--- config.mk ---
export PLATFORM = asap7
export DESIGN_NAME = serial_rx_8b
export DESIGN_NICKNAME = d
export VERILOG_FILES = /design/src/rtl/serial_rx_8b_pkg.sv /design/src/rtl/serial_rx_8b_sync_2ff.sv /design/src/rtl/serial_rx_8b.sv
export SDC_FILE = /design/constraint.sdc
export NUM_CORES = 1
export LEC_CHECK = 0
export BUFFER_PORTS_ARGS = -buffer_cell BUFx2_ASAP7_75t_R
export CAP_MARGIN = 20
export CORE_AREA = 1.5 1.5 8.8 9
export CORNER = BC
export DETAILED_ROUTE_END_ITERATION = 12
export DIE_AREA = 0 0 10.3 10.5
export GPL_TIMING_DRIVEN = 0
export PLACE_DENSITY = 0.6
export SYNTH_ARGS = -nofsm -noshare
export SYNTH_HDL_FRONTEND = slang
export SYNTH_SLANG_ARGS = --single-unit
--- constraint.sdc ---
# times in ps, capacitances in fF
create_clock -name CLK -period 440 [get_ports CLK]
set_input_delay 66 -clock CLK [delete_from_list [all_inputs] [get_ports CLK]]
set_output_delay 66 -clock CLK [all_outputs]
set_load 1 [all_outputs]
--- src/rtl/serial_rx_8b_pkg.sv ---
// Shared definitions for the single-wire serial link receiver.
// Holds the FSM state encodings, the line idle level and the default sizes.
package serial_rx_8b_pkg;

  typedef enum logic [2:0] {
    ST_IDLE   = 3'd0,
    ST_START  = 3'd1,
    ST_DATA   = 3'd2,
    ST_PARITY = 3'd3,
    ST_STOP   = 3'd4
  } rx_state_e;

  localparam logic LINE_IDLE  = 1'b1;
  localparam int   DEF_OVS    = 4;
  localparam int   DEF_DATA_W = 8;
  localparam int   DEF_SYNC   = 2;

endpackage

--- src/rtl/serial_rx_8b_sync_2ff.sv ---
// Multi-flop synchroniser for the asynchronous serial line.
// Ports: clk, rst (async, active high), d (async in), q (synchronised out).
// The flops reset to the line idle level so no false start follows reset.
module sync_2ff #(
  parameter int   STAGES  = 2,
  parameter logic RST_VAL = 1'b1
) (
  input  logic clk,
  input  logic rst,
  input  logic d,
  output logic q
);

  logic [STAGES-1:0] sr;

  always_ff @(posedge clk or posedge rst) begin
    if (rst) sr <= {STAGES{RST_VAL}};
    else     sr <= {sr[STAGES-2:0], d};
  end

  assign q = sr[STAGES-1];

endmodule

--- src/rtl/serial_rx_8b.sv ---
// Serial link receiver: oversampled UART-style framing, LSB first.
// Ports: CLK, RST (async, active high), I (serial line, idle high),
//   DOUT (last good word), VALID/ERR/PERR (1-cycle pulses), BUSY.
// Optional even parity bit enabled by defining SERIAL_RX_PARITY_EN;
// without it PERR is tied 0 and the frame carries no parity bit.
module serial_rx_8b
  import serial_rx_8b_pkg::*;
#(
  parameter int DATA_W      = DEF_DATA_W,
  parameter int OVS         = DEF_OVS,
  parameter int SYNC_STAGES = DEF_SYNC
) (
  input  logic              CLK,
  input  logic              RST,
  input  logic              I,
  output logic [DATA_W-1:0] DOUT,
  output logic              VALID,
  output logic              ERR,
  output logic              PERR,
  output logic              BUSY
);

  localparam int CW = $clog2(OVS);
  localparam int BW = $clog2(DATA_W + 1);
  localparam logic [CW-1:0] CNT_MID  = CW'(OVS / 2 - 1);
  localparam logic [CW-1:0] CNT_END  = CW'(OVS - 1);
  localparam logic [BW-1:0] BIT_LAST = BW'(DATA_W - 1);

  logic s_i;

  sync_2ff #(
    .STAGES (SYNC_STAGES),
    .RST_VAL(LINE_IDLE)
  ) u_sync (
    .clk(CLK),
    .rst(RST),
    .d  (I),
    .q  (s_i)
  );

  rx_state_e         state_q, state_d;
  logic [CW-1:0]     cnt_q, cnt_d;
  logic [BW-1:0]     bit_q, bit_d;
  logic [DATA_W-1:0] sh_q, sh_d;
  logic [DATA_W-1:0] dout_d;
  logic              valid_d, err_d;
  logic              busy_d;
  logic              armed_q, armed_d;

`ifdef SERIAL_RX_PARITY_EN
  logic par_bad_q, par_bad_d;
  logic perr_d;
`endif

  always_ff @(posedge CLK or posedge RST) begin
    if (RST) begin
      state_q <= ST_IDLE;
      cnt_q   <= '0;
      bit_q   <= '0;
      sh_q    <= '0;
      DOUT    <= '0;
      VALID   <= 1'b0;
      ERR     <= 1'b0;
      BUSY    <= 1'b0;
      armed_q <= 1'b0;
    end else begin
      state_q <= state_d;
      cnt_q   <= cnt_d;
      bit_q   <= bit_d;
      sh_q    <= sh_d;
      DOUT    <= dout_d;
      VALID   <= valid_d;
      ERR     <= err_d;
      BUSY    <= busy_d;
      armed_q <= armed_d;
    end
  end

`ifdef SERIAL_RX_PARITY_EN
  always_ff @(posedge CLK or posedge RST) begin
    if (RST) begin
      par_bad_q <= 1'b0;
      PERR      <= 1'b0;
    end else begin
      par_bad_q <= par_bad_d;
      PERR      <= perr_d;
    end
  end
`else
  assign PERR = 1'b0;
`endif

  always_comb begin
    state_d = state_q;
    cnt_d   = cnt_q;
    bit_d   = bit_q;
    sh_d    = sh_q;
    dout_d  = DOUT;
    valid_d = 1'b0;
    err_d   = 1'b0;
    busy_d  = BUSY;
    armed_d = armed_q;
`ifdef SERIAL_RX_PARITY_EN
    par_bad_d = par_bad_q;
    perr_d    = 1'b0;
`endif
    unique case (state_q)
      ST_IDLE: begin
        // A start edge only counts once the line has been seen idle.
        if (s_i) begin
          armed_d = 1'b1;
        end else if (armed_q) begin
          state_d = ST_START;
          cnt_d   = '0;
          busy_d  = 1'b1;
        end
      end
      ST_START: begin
        if (cnt_q == CNT_MID) begin
          cnt_d = '0;
          if (!s_i) begin
            state_d = ST_DATA;
            bit_d   = '0;
          end else begin
            state_d = ST_IDLE;
            busy_d  = 1'b0;
          end
        end else begin
          cnt_d = cnt_q + 1'b1;
        end
      end
      ST_DATA: begin
        if (cnt_q == CNT_END) begin
          cnt_d = '0;
          sh_d  = {s_i, sh_q[DATA_W-1:1]};
          bit_d = bit_q + 1'b1;
          if (bit_q == BIT_LAST) begin
`ifdef SERIAL_RX_PARITY_EN
            state_d = ST_PARITY;
`else
            state_d = ST_STOP;
`endif
          end
        end else begin
          cnt_d = cnt_q + 1'b1;
        end
      end
`ifdef SERIAL_RX_PARITY_EN
      ST_PARITY: begin
        if (cnt_q == CNT_END) begin
          cnt_d     = '0;
          par_bad_d = s_i ^ (^sh_q);
          state_d   = ST_STOP;
        end else begin
          cnt_d = cnt_q + 1'b1;
        end
      end
`endif
      ST_STOP: begin
        if (cnt_q == CNT_END) begin
          cnt_d   = '0;
          state_d = ST_IDLE;
          busy_d  = 1'b0;
          // A high stop bit arms the next start immediately.
          armed_d = s_i;
          if (s_i) begin
            dout_d  = sh_q;
            valid_d = 1'b1;
`ifdef SERIAL_RX_PARITY_EN
            perr_d  = par_bad_q;
`endif
          end else begin
            err_d = 1'b1;
          end
        end else begin
          cnt_d = cnt_q + 1'b1;
        end
      end
      default: begin
        state_d = ST_IDLE;
        busy_d  = 1'b0;
      end
    endcase
  end

endmodule

==> reports/qor.yml, run 1 <==
synthArstFlopShare: 1.00
via_count: 1423
cts_setup_buffers: 0
pwr_density_cell_nw_per_um2: 12100
hold_end: "u_sync.sr[0]"
reg2reg_slack_ps: 264
cp_top_family: "flip-flops"
initial_core_util: 0.433
clock-sinks: 31
hold_viol_final: 0
hold_start: "I"
synth.avg_cell_area_um2: 0.153
dieWidth_um: 10.3
setup_ws_ps: 262
whs_path_depth: 1
clk_pin_slew_worst_paths_ps: 21
ys_seq_elements: 31
grt_pass1_vias: 1378
path_class: "flip-flop to output port"
endpoint_kind: "output port"
pin_count: 15
yosys_warnings: 1
crit-reg2reg-launch: "cnt_q[1]"
final.fill_count: 284
design.core.area_um2: 52.8
status: "finished, final reports clean"
antenna_cells: 0
track_usage: 0.0432
chipHeight_um: 10.5
rsz0062_at_grt: "false"
rows: 27
maxSlewHeadroom: 0.389
fmax_ghz: 5.61
cts_tree: "done"
portBuffers: 13
grt.overflow.total: 0
startpoint_type: "flip-flop"
synth_ff_type: "DFFASRHQNx1"
numCtsBuffers: 5
dpl_worst_slack_ps: 256
worst_ep_arrival_time_ps: 112
slew_viol_final: 0
max_stage_delay_ps: 52
grt_pass1_wl_um: 619
place.gp.congestion: 0.522
fin_nets: 202
clk_latency_ps: 36
worst_slew_pin_slew_ps: 195
area_delta_synth_final_pct: 20.2
min_period_ps: 178
htree_levels: 2
clock_skew_ps: 2.35
cts_max_path_buffers: 2
power_leakage_nw: 13.7
syn-instance-count: 149
die-area_um2: 108
maxCapViolations: 0
r2r_cells: 5
post_drt_via_cell_ratio: 5.60
peakVddDrop_v: 0.00246
ys_seq_area_frac: 0.514
path_buf_inv: 2
yosysUniqueCellTypes: 34
hpwl_um: 258
routedWlPerCell_um: 1.38
path_cells: "INVx1 -> BUFx2"
ant_nets: 0
wl_um: 350
timing.rr.end: "DOUT[6]"
grt_max_degree: 32
fin_tns_setup_ps: 0
drt_iter0_markers: 29
crit_fanout: 3
route.detailed.drc: 0
critPathRequiredTime_ps: 374
setup_viol: 0
cp_slowest_cell: "DFFASRHQNx1"
clock-root-buffer: "BUFx2"
hold_buffers: 0
syn_area_um2: 22.8
drive_gt1_frac: 0.305
drtPass1Iterations: 3
fin_crit_sh: 0.405
holdCritPathClass: "primary input to flip-flop"
cts-resized-gates: 0
multi_input_area_um2: 8.91
regArea_um2: 11.8
## worst max path at each step
stage | from | end | slack [ps] | cells after the start
3_3_place_gp | RST | u_sync.sr[0] | 258 | 2
6_report | BUSY | BUSY | 262 | 2
5_1_grt | BUSY | BUSY | 256 | 2
4_1_cts | BUSY | BUSY | 260 | 2
2_1_floorplan | cnt_q[1] | DOUT[0] | 279 | 5
3_5_place_dp | RST | u_sync.sr[0] | 256 | 2
## logic make-up after synthesis
group / after synthesis / share of synthesized area
compound gates: 37 / 0.188
flops: 31 / 0.514
buf+inv: 31 / 0.0919
other cells: 2 / 0.00383
fa+ha+maj: 1 / 0.00574
simple gates: 47 / 0.196
## sequential cells by signal, summed over array words and instances (netlist names)
name,count
armed_q,1
VALID,1
u_sync.sr,2
bit_q,4
ERR,1
BUSY,1
state_q,3
DOUT,8
sh_q,8
cnt_q,2
## layer usage
layer  GRT usage  wire [um]  vias to the layer above
M7             0          0                        -
M6             0          0                        0
M5        0.0135          9                        0
M4        0.0168         16                       13
M3        0.0932        184                       50
M2        0.0854        140                      808
M1             -          -                      552
## worst reg2reg max path, stage by stage (launching register included)
cell and delay [ps]:
DFFASRHQNx1 64, NOR2x2 21, AND4x1 28, BUFx6f 18
BUFx12f 17, OA21x2 17
## stage by stage
step	util	area, um2	hold WS (ps)	std cells	total power [W]
after floorplan	-	24.2	30.8	179	0.000246
after global placement	0.506	26.7	30.9	246	0.000258
after detailed placement	0.506	26.7	31.1	246	0.000260
after CTS	0.521	27.5	25.2	254	0.000333
after global routing	0.521	27.5	23.1	254	0.000343
final	0.521	27.5	25.9	254	0.000332
## synthesized netlist by cell type (2+ instances only)
cell | instances | area [um2]
AND2x2 | 10 | 0.875
AOI21x1 | 9 | 1.05
AO32x1 | 2 | 0.233
OA21x2 | 11 | 1.12
NAND2x1 | 12 | 1.05
INVx1 | 23 | 1.01
AO21x1 | 4 | 0.350
OR2x2 | 3 | 0.262
AND3x1 | 5 | 0.437
BUFx3 | 2 | 0.175
BUFx6f | 4 | 0.583
OR3x1 | 4 | 0.350
OAI21x1 | 4 | 0.467
DFFASRHQNx1 | 31 | 11.8
OAI22x1 | 2 | 0.292
AND4x2 | 2 | 0.233
NOR2x1 | 4 | 0.350
## final cells by class
cell class / instances / share of cell area
well taps: 54 / 0.0573
repair buffers: 13 / 0.0345
plain buffers: 8 / 0.0398
inverters: 23 / 0.0366
tie cells: 32 / 0.0510
flip-flops and latches: 31 / 0.428
clock buffers: 8 / 0.0287
multi-input cells: 85 / 0.324
## cells in the final DEF (no fill, tap or decap), types with 5 or more instances in the layout
master,instances
BUFx2,20
AND3x1,5
OA21x2,11
AND2x2,10
NAND2x1,12
DFFASRHQNx1,31
TIEHIx1,31
AOI21x1,9
INVx1,23
## power breakdown
group / internal (W) / total, W / switching [W]
Clock: 0.0000385 / 0.0000747 / 0.0000362
Combinational: 0.0000598 / 0.000127 / 0.0000671
Sequential: 0.000106 / 0.000130 / 0.0000239
No activity file was read; power rests on OpenSTA's default activity.
==> run 2: changes to the inputs <==
PLACE_DENSITY = 0.62   (was 0.6)
clock period = 145 ps   (was 440 ps; I/O delays follow)
==> run 2 against run 1 <==
Net effect: global-route usage rose by 0.67 points; cell count rose by 13%; clock power rose to 3.0 times the previous value; critical path type is now flip-flop to flip-flop; hold slack got worse by 21 ps; sequential share of layout area fell by 5.6 points; die area did not move; critical path depth rose by 4; clock-buffer cell count did not move; power rose to 3.7 times the previous value; the run now ends with negative setup slack unresolved.
==> reports/qor.yml, run 2 (synthesized netlist as in run 1, its figures left out) <==
rsz0062_at_grt: "true"  # was false
endpoint_kind: "flip-flop"  # was output port
setup_ws_ps: -18.4  # was 262 ps
grt_pass1_vias: 1556  # was 1,378
area_delta_synth_final_pct: 38.2  # was 20.2%
path_class: "flip-flop to flip-flop"  # was flip-flop to output port
grt.m4_usage: 0.0183  # was 0.0168
wl_m3_um: 228  # was 184 um
ant_nets: 0  # unchanged
dieWidth_um: 10.3  # unchanged
grt.overflow.total: 0  # unchanged
cp_top_family: "buffers and inverters"  # was flip-flops
fin_tns_setup_ps: -334  # was 0 ps
grt_busiest_layer: "M3"  # unchanged
grt_max_degree: 32  # unchanged
track_usage: 0.0499  # was 0.0432
p_total_w: 0.00122  # was 0.000332 W
dp_cells: 246  # unchanged
crit-reg2reg-launch: "state_q[0]"  # was cnt_q[1]
pwr_density_cell_nw_per_um2: 38500  # was 12,100 nW/um2
htree_levels: 2  # unchanged
use_m3: 0.110  # was 0.0932
status: "finished with violations"  # was finished, final reports clean
power_leakage_nw: 19.1  # was 13.7 nW
setup_viol: 27  # was 0
cp_slowest_cell: "DFFASRHQNx1"  # unchanged
maxSlewHeadroom: 0.391  # was 0.389
startpoint_type: "flip-flop"  # unchanged
drive_gt1_frac: 0.442  # was 0.305
min_period_ps: 163
hold_viol_final: 0  # unchanged
grt_pass1_wl_um: 709  # was 619 um
worst_slew_pin_slew_ps: 195  # about the same
numCtsBuffers: 5  # unchanged
max_stage_delay_ps: 45  # was 52 ps
worst_path_most_repeated_cell: "BUFx6f"
hold_start: "I"  # unchanged
clk_pin_slew_worst_paths_ps: 22  # was 21 ps
place.gp.congestion: 0.508  # was 0.522
path_cells: "BUFx6f -> AND2x4 -> AND4x1 -> BUFx6f -> BUFx6f -> OA21x2"  # was INVx1 -> BUFx2
pin_count: 15  # unchanged
cts_tree: "done"  # unchanged
route.m4.wl_um: 30  # was 16 um
worst_ep_arrival_time_ps: 188  # was 112 ps
grtUsagem2: 0.0956  # was 0.0854
clock-root-buffer: "BUFx2"  # unchanged
portBuffers: 13  # unchanged
post-route-util: 0.599  # was 0.521
finalNonFillerCells: 287  # was 254
drt_iter0_markers: 45  # was 29
wl_m2_um: 152  # was 140 um
path_buf_inv: 3  # was 2
peakVddDrop_v: 0.00772  # was 0.00246 V
fmax_ghz: 6.12
antenna_cells: 0  # unchanged
crit_fanout: 6  # was 3
clock-sinks: 31  # unchanged
violations: "negative setup slack"
routedWlPerCell_um: 1.46  # was 1.38 um
drtPass1Iterations: 2  # was 3
holdCritPathClass: "primary input to flip-flop"  # unchanged
clock_skew_ps: 3.35  # was 2.35 ps
cts_max_path_buffers: 2  # unchanged
crit_path_start: "state_q[0]"  # was BUSY
chipHeight_um: 10.5  # unchanged
hpwl_um: 255  # was 258 um
reg_top3: "DOUT: 8 flops, sh_q: 8 flops, bit_q: 4 flops"  # unchanged
clk_latency_ps: 37  # was 36 ps
final_cell_mix: "31 x DFFASRHQNx1, 31 x TIEHIx1, 23 x BUFx2"  # was 31 x DFFASRHQNx1, 31 x TIEHIx1, 23 x INVx1
die-area_um2: 108  # unchanged
fin_nets: 235  # was 202
initial_core_util: 0.433  # unchanged
post_drt_via_cell_ratio: 5.77  # was 5.60
wl_um: 420  # was 350 um
critPathRequiredTime_ps: 170  # was 374 ps
dpl_worst_slack_ps: -25.0  # was 256 ps
maxCapViolations: 0  # unchanged
slew_viol_final: 0  # unchanged
rows: 27  # unchanged
via_count: 1655  # was 1,423
design.core.area_um2: 52.8  # unchanged
route.detailed.drc: 0  # unchanged
final.fill_count: 264  # was 284
fin_crit_sh: 1.13
-- run 2: cell types whose count changed in the layout (fill, tap and decap cells not counted), moves of 2 or more --
cell	delta
NAND2x2	+3
INVx2	+2
INVx1	-4
BUFx6f	+13
BUFx8	-2
NAND2x1	-3
AND2x4	+2
BUFx2	+3
BUFx3	+18
AND2x2	-2
-- run 2: metal layers --
metal,up-vias,part of all wire
M5,0,0.021
M7,-,0
M4,14,0.071
M6,0,0
M1,617,-
M3,79,0.54
M2,945,0.36
-- run 2: path summary, 6_finish.rpt --
kind	end	slack, ps	cells past startpoint
worst max-delay path	DOUT[0]	-18	6
worst min-delay path	u_sync.sr[0]	5	3
worst max register to register	DOUT[0]	-18	6
worst min register to register	u_sync.sr[1]	31	1
max in group asynchronous	u_sync.sr[1]	52	2
min in group asynchronous	ERR	32	2
-- run 2: what timing repair did --
action	4_1_cts	5_1_grt
gates cloned	1	0
endpoints found under the hold margin	1	0
hold buffers	2	0
pin swaps	14	1
resized for setup	22	2
endpoints found under the setup margin	25	27
setup buffers	28	2
-- run 2: layout make-up --
| cell class | instances | area [um2] | area share |
|---|---|---|---|
| tie cells | 32 | 1.40 | 0.0443 |
| well taps | 54 | 1.57 | 0.0499 |
| plain buffers | 8 | 1.21 | 0.0383 |
| repair buffers | 46 | 4.45 | 0.141 |
| multi-input cells | 85 | 9.35 | 0.296 |
| clock buffers | 8 | 0.744 | 0.0235 |
| flip-flops and latches | 31 | 11.8 | 0.372 |
| inverters | 23 | 1.11 | 0.0351 |
-- run 2: report_power, final --
| group | internal (W) | total [W] | switching, W |
|---|---|---|---|
| logic | 0.000333 | 0.000606 | 0.000274 |
| registers | 0.000322 | 0.000389 | 0.0000666 |
| clock network | 0.000110 | 0.000221 | 0.000111 |
-- run 2: through the flow --
| step | cell area [um2] | hold slack [ps] |
|---|---|---|
| floorplan | 24.2 | 11.8 |
| global placement | 26.7 | 22.8 |
| detailed placement | 26.7 | 22.9 |
| CTS | 31.3 | 3.57 |
| global route | 31.6 | 2.15 |
| finish | 31.6 | 4.67 |
-- run 2: worst reg2reg max path, stage delays in order, from the launching register on --
cell and delay, ps:
DFFASRHQNx1 45, BUFx6f 16, AND2x4 16, AND4x1 25
BUFx6f 17, BUFx6f 16, OA21x2 16
==> run 3: changes to the inputs <==
HOLD_SLACK_MARGIN = 5.0   (was not set)
==> run 3 against run 2 <==
Net effect: the run still ends with negative setup slack unresolved; cell area up 2.0%; core utilization rose by 1.2 points; combinational power is 5.1% higher; sequential power is essentially flat; power rose by 2.8%; non-clock buffer count up 2.
==> reports/qor.yml, run 3 (synthesized netlist as in run 1, its figures left out) <==
fmax_ghz: 6.13  # was 6.12 GHz
drt_iter0_markers: 45  # unchanged
portBuffers: 13  # unchanged
grt.overflow.total: 0  # unchanged
wl_um: 423  # was 420 um
area_delta_synth_final_pct: 41.0  # was 38.2%
post-route-util: 0.611  # was 0.599
swShare: 0.371  # about the same
internal-power_w: 0.000787  # was 0.000765 W
power_leakage_nw: 19.8  # was 19.1 nW
pwr_density_cell_nw_per_um2: 38800  # was 38,500 nW/um2
dieWidth_um: 10.3  # unchanged
clock-sinks: 31  # unchanged
endpoint_kind: "flip-flop"  # unchanged
cts_max_path_buffers: 2  # unchanged
hold_start: "I"  # unchanged
timing.rr.end: "DOUT[0]"  # unchanged
place.gp.congestion: 0.508  # unchanged
final.fill_count: 267  # was 264
grt_pass1_wl_um: 706  # was 709 um
initial_core_util: 0.433  # unchanged
clock-root-buffer: "BUFx2"  # unchanged
worst_ep_arrival_time_ps: 188  # about the same
route.detailed.drc: 0  # unchanged
seqPwrFrac: 0.313  # was 0.320
peakVddDrop_v: 0.00788  # was 0.00772 V
crit-reg2reg-launch: "state_q[0]"  # unchanged
track_usage: 0.0497  # was 0.0499
regArea_um2: 11.8  # unchanged
numCtsBuffers: 5  # unchanged
p_total_w: 0.00125  # was 0.00122 W
maxCapViolations: 0  # unchanged
ant_nets: 0  # unchanged
path_class: "flip-flop to flip-flop"  # unchanged
worst_slew_pin_slew_ps: 197  # was 195 ps
routedWlPerCell_um: 1.46  # about the same
die-area_um2: 108  # unchanged
reg_top3: "DOUT: 8 flops, sh_q: 8 flops, bit_q: 4 flops"  # unchanged
clk_latency_ps: 38  # was 37 ps
clk_pin_slew_worst_paths_ps: 22  # about the same
grt_max_degree: 32  # unchanged
fin_nets: 237  # was 235
hold_end: "u_sync.sr[0]"  # unchanged
hold_viol_final: 0  # unchanged
whs_path_depth: 4  # was 3
setup_ws_ps: -18.3  # was -18.4 ps
fin_crit_sh: 1.13  # about the same
via_count: 1641  # was 1,655
holdCritPathClass: "primary input to flip-flop"  # unchanged
critPathRequiredTime_ps: 170  # about the same
final_cell_mix: "31 x DFFASRHQNx1, 31 x TIEHIx1, 24 x BUFx2"  # was 31 x DFFASRHQNx1, 31 x TIEHIx1, 23 x BUFx2
min_period_ps: 163  # about the same
p_clk_frac: 0.177  # was 0.182
rsz0062_at_grt: "true"  # unchanged
drive_gt1_frac: 0.464  # was 0.442
clock_skew_ps: 3.48  # was 3.35 ps
startpoint_type: "flip-flop"  # unchanged
status: "finished with violations"  # unchanged
placed_area_um2: 26.7  # unchanged
p_comb_frac: 0.510  # was 0.499
hpwl_um: 255  # unchanged
design_area_um2: 32.2  # was 31.6 um2
switchingPower_w: 0.000464  # was 0.000451 W
post_drt_via_cell_ratio: 5.68  # was 5.77
violations: "negative setup slack"  # unchanged
drtPass1Iterations: 2  # unchanged
htree_levels: 2  # unchanged
cts_tree: "done"  # unchanged
chipHeight_um: 10.5  # unchanged
multi_input_area_um2: 9.70  # was 9.35 um2
design.core.area_um2: 52.8  # unchanged
setup_viol: 27  # unchanged
maxSlewHeadroom: 0.384  # was 0.391
antenna_cells: 0  # unchanged
slew_viol_final: 0  # unchanged
rows: 27  # unchanged
r2r_cells: 6  # unchanged
reg2reg_slack_ps: -18  # about the same
crit_fanout: 6  # unchanged
grt_pass1_vias: 1552  # was 1,556
pin_count: 15  # unchanged
run 3: metrics by stage:
stage | instances | worst slack (ps) | setup TNS (ps) | hold slack [ps]
global placement | 246 | -24.9 | -303 | 22.8
floorplan | 179 | -15.5 | -175 | 11.8
CTS | 286 | -18.0 | -286 | 15.4
finish | 289 | -18.3 | -337 | 16.3
detailed placement | 246 | -25.0 | -327 | 22.9
global route | 289 | -21.1 | -416 | 14.5
run 3: final cells by class:
cell class,instances,area share
Sequential cell,31,0.365
Multi-Input combinational cell,85,0.301
Timing Repair Buffer,48,0.147
Tap cell,54,0.0489
Tie cell,32,0.0434
Buffer,8,0.0376
Inverter,23,0.0348
Clock buffer,8,0.0231
run 3: power groups by stage:
stage / clock (W) / sequential [W] / combinational (W)
floorplan: 0 / 0.000394 / 0.000359
global placement: 0 / 0.000401 / 0.000386
detailed placement: 0 / 0.000401 / 0.000390
CTS: 0.000223 / 0.000387 / 0.000592
global route: 0.000232 / 0.000396 / 0.000657
finish: 0.000221 / 0.000392 / 0.000637
run 3: worst max-delay path, cell delays in order, from the launching register on:
cell and delay [ps]:
DFFASRHQNx1 45, BUFx6f 16, AND2x4 14, AND4x1 25
BUFx6f 17, BUFx6f 15, OA21x2 15
run 3: what timing repair did:
| action | 4_1_cts | 5_1_grt |
|---|---|---|
| setup buffers | 28 | 3 |
| hold buffers | 3 | 0 |
| setup endpoints to repair | 25 | 27 |
| gates cloned | 1 | 0 |
| endpoints found under the hold margin | 1 | 0 |
| pin swaps | 14 | 6 |
| resized for setup | 22 | 9 |
run 3: worst max path at each step:
stage,start,end,depth (start not counted)
after floorplan,cnt_q[1],DOUT[6],6
after global placement,cnt_q[1],DOUT[6],6
after detailed placement,cnt_q[1],DOUT[6],6
after CTS,state_q[0],DOUT[0],6
after global routing,state_q[1],DOUT[0],6
final,state_q[0],DOUT[0],6
run 3: layer usage:
metal,up-vias,wire length (um),track usage
M4,14,28,0.0183
M1,621,-,-
M6,0,0,0
M7,-,0,0
M2,927,156,0.0946
M3,79,229,0.110
M5,0,9,0.0169
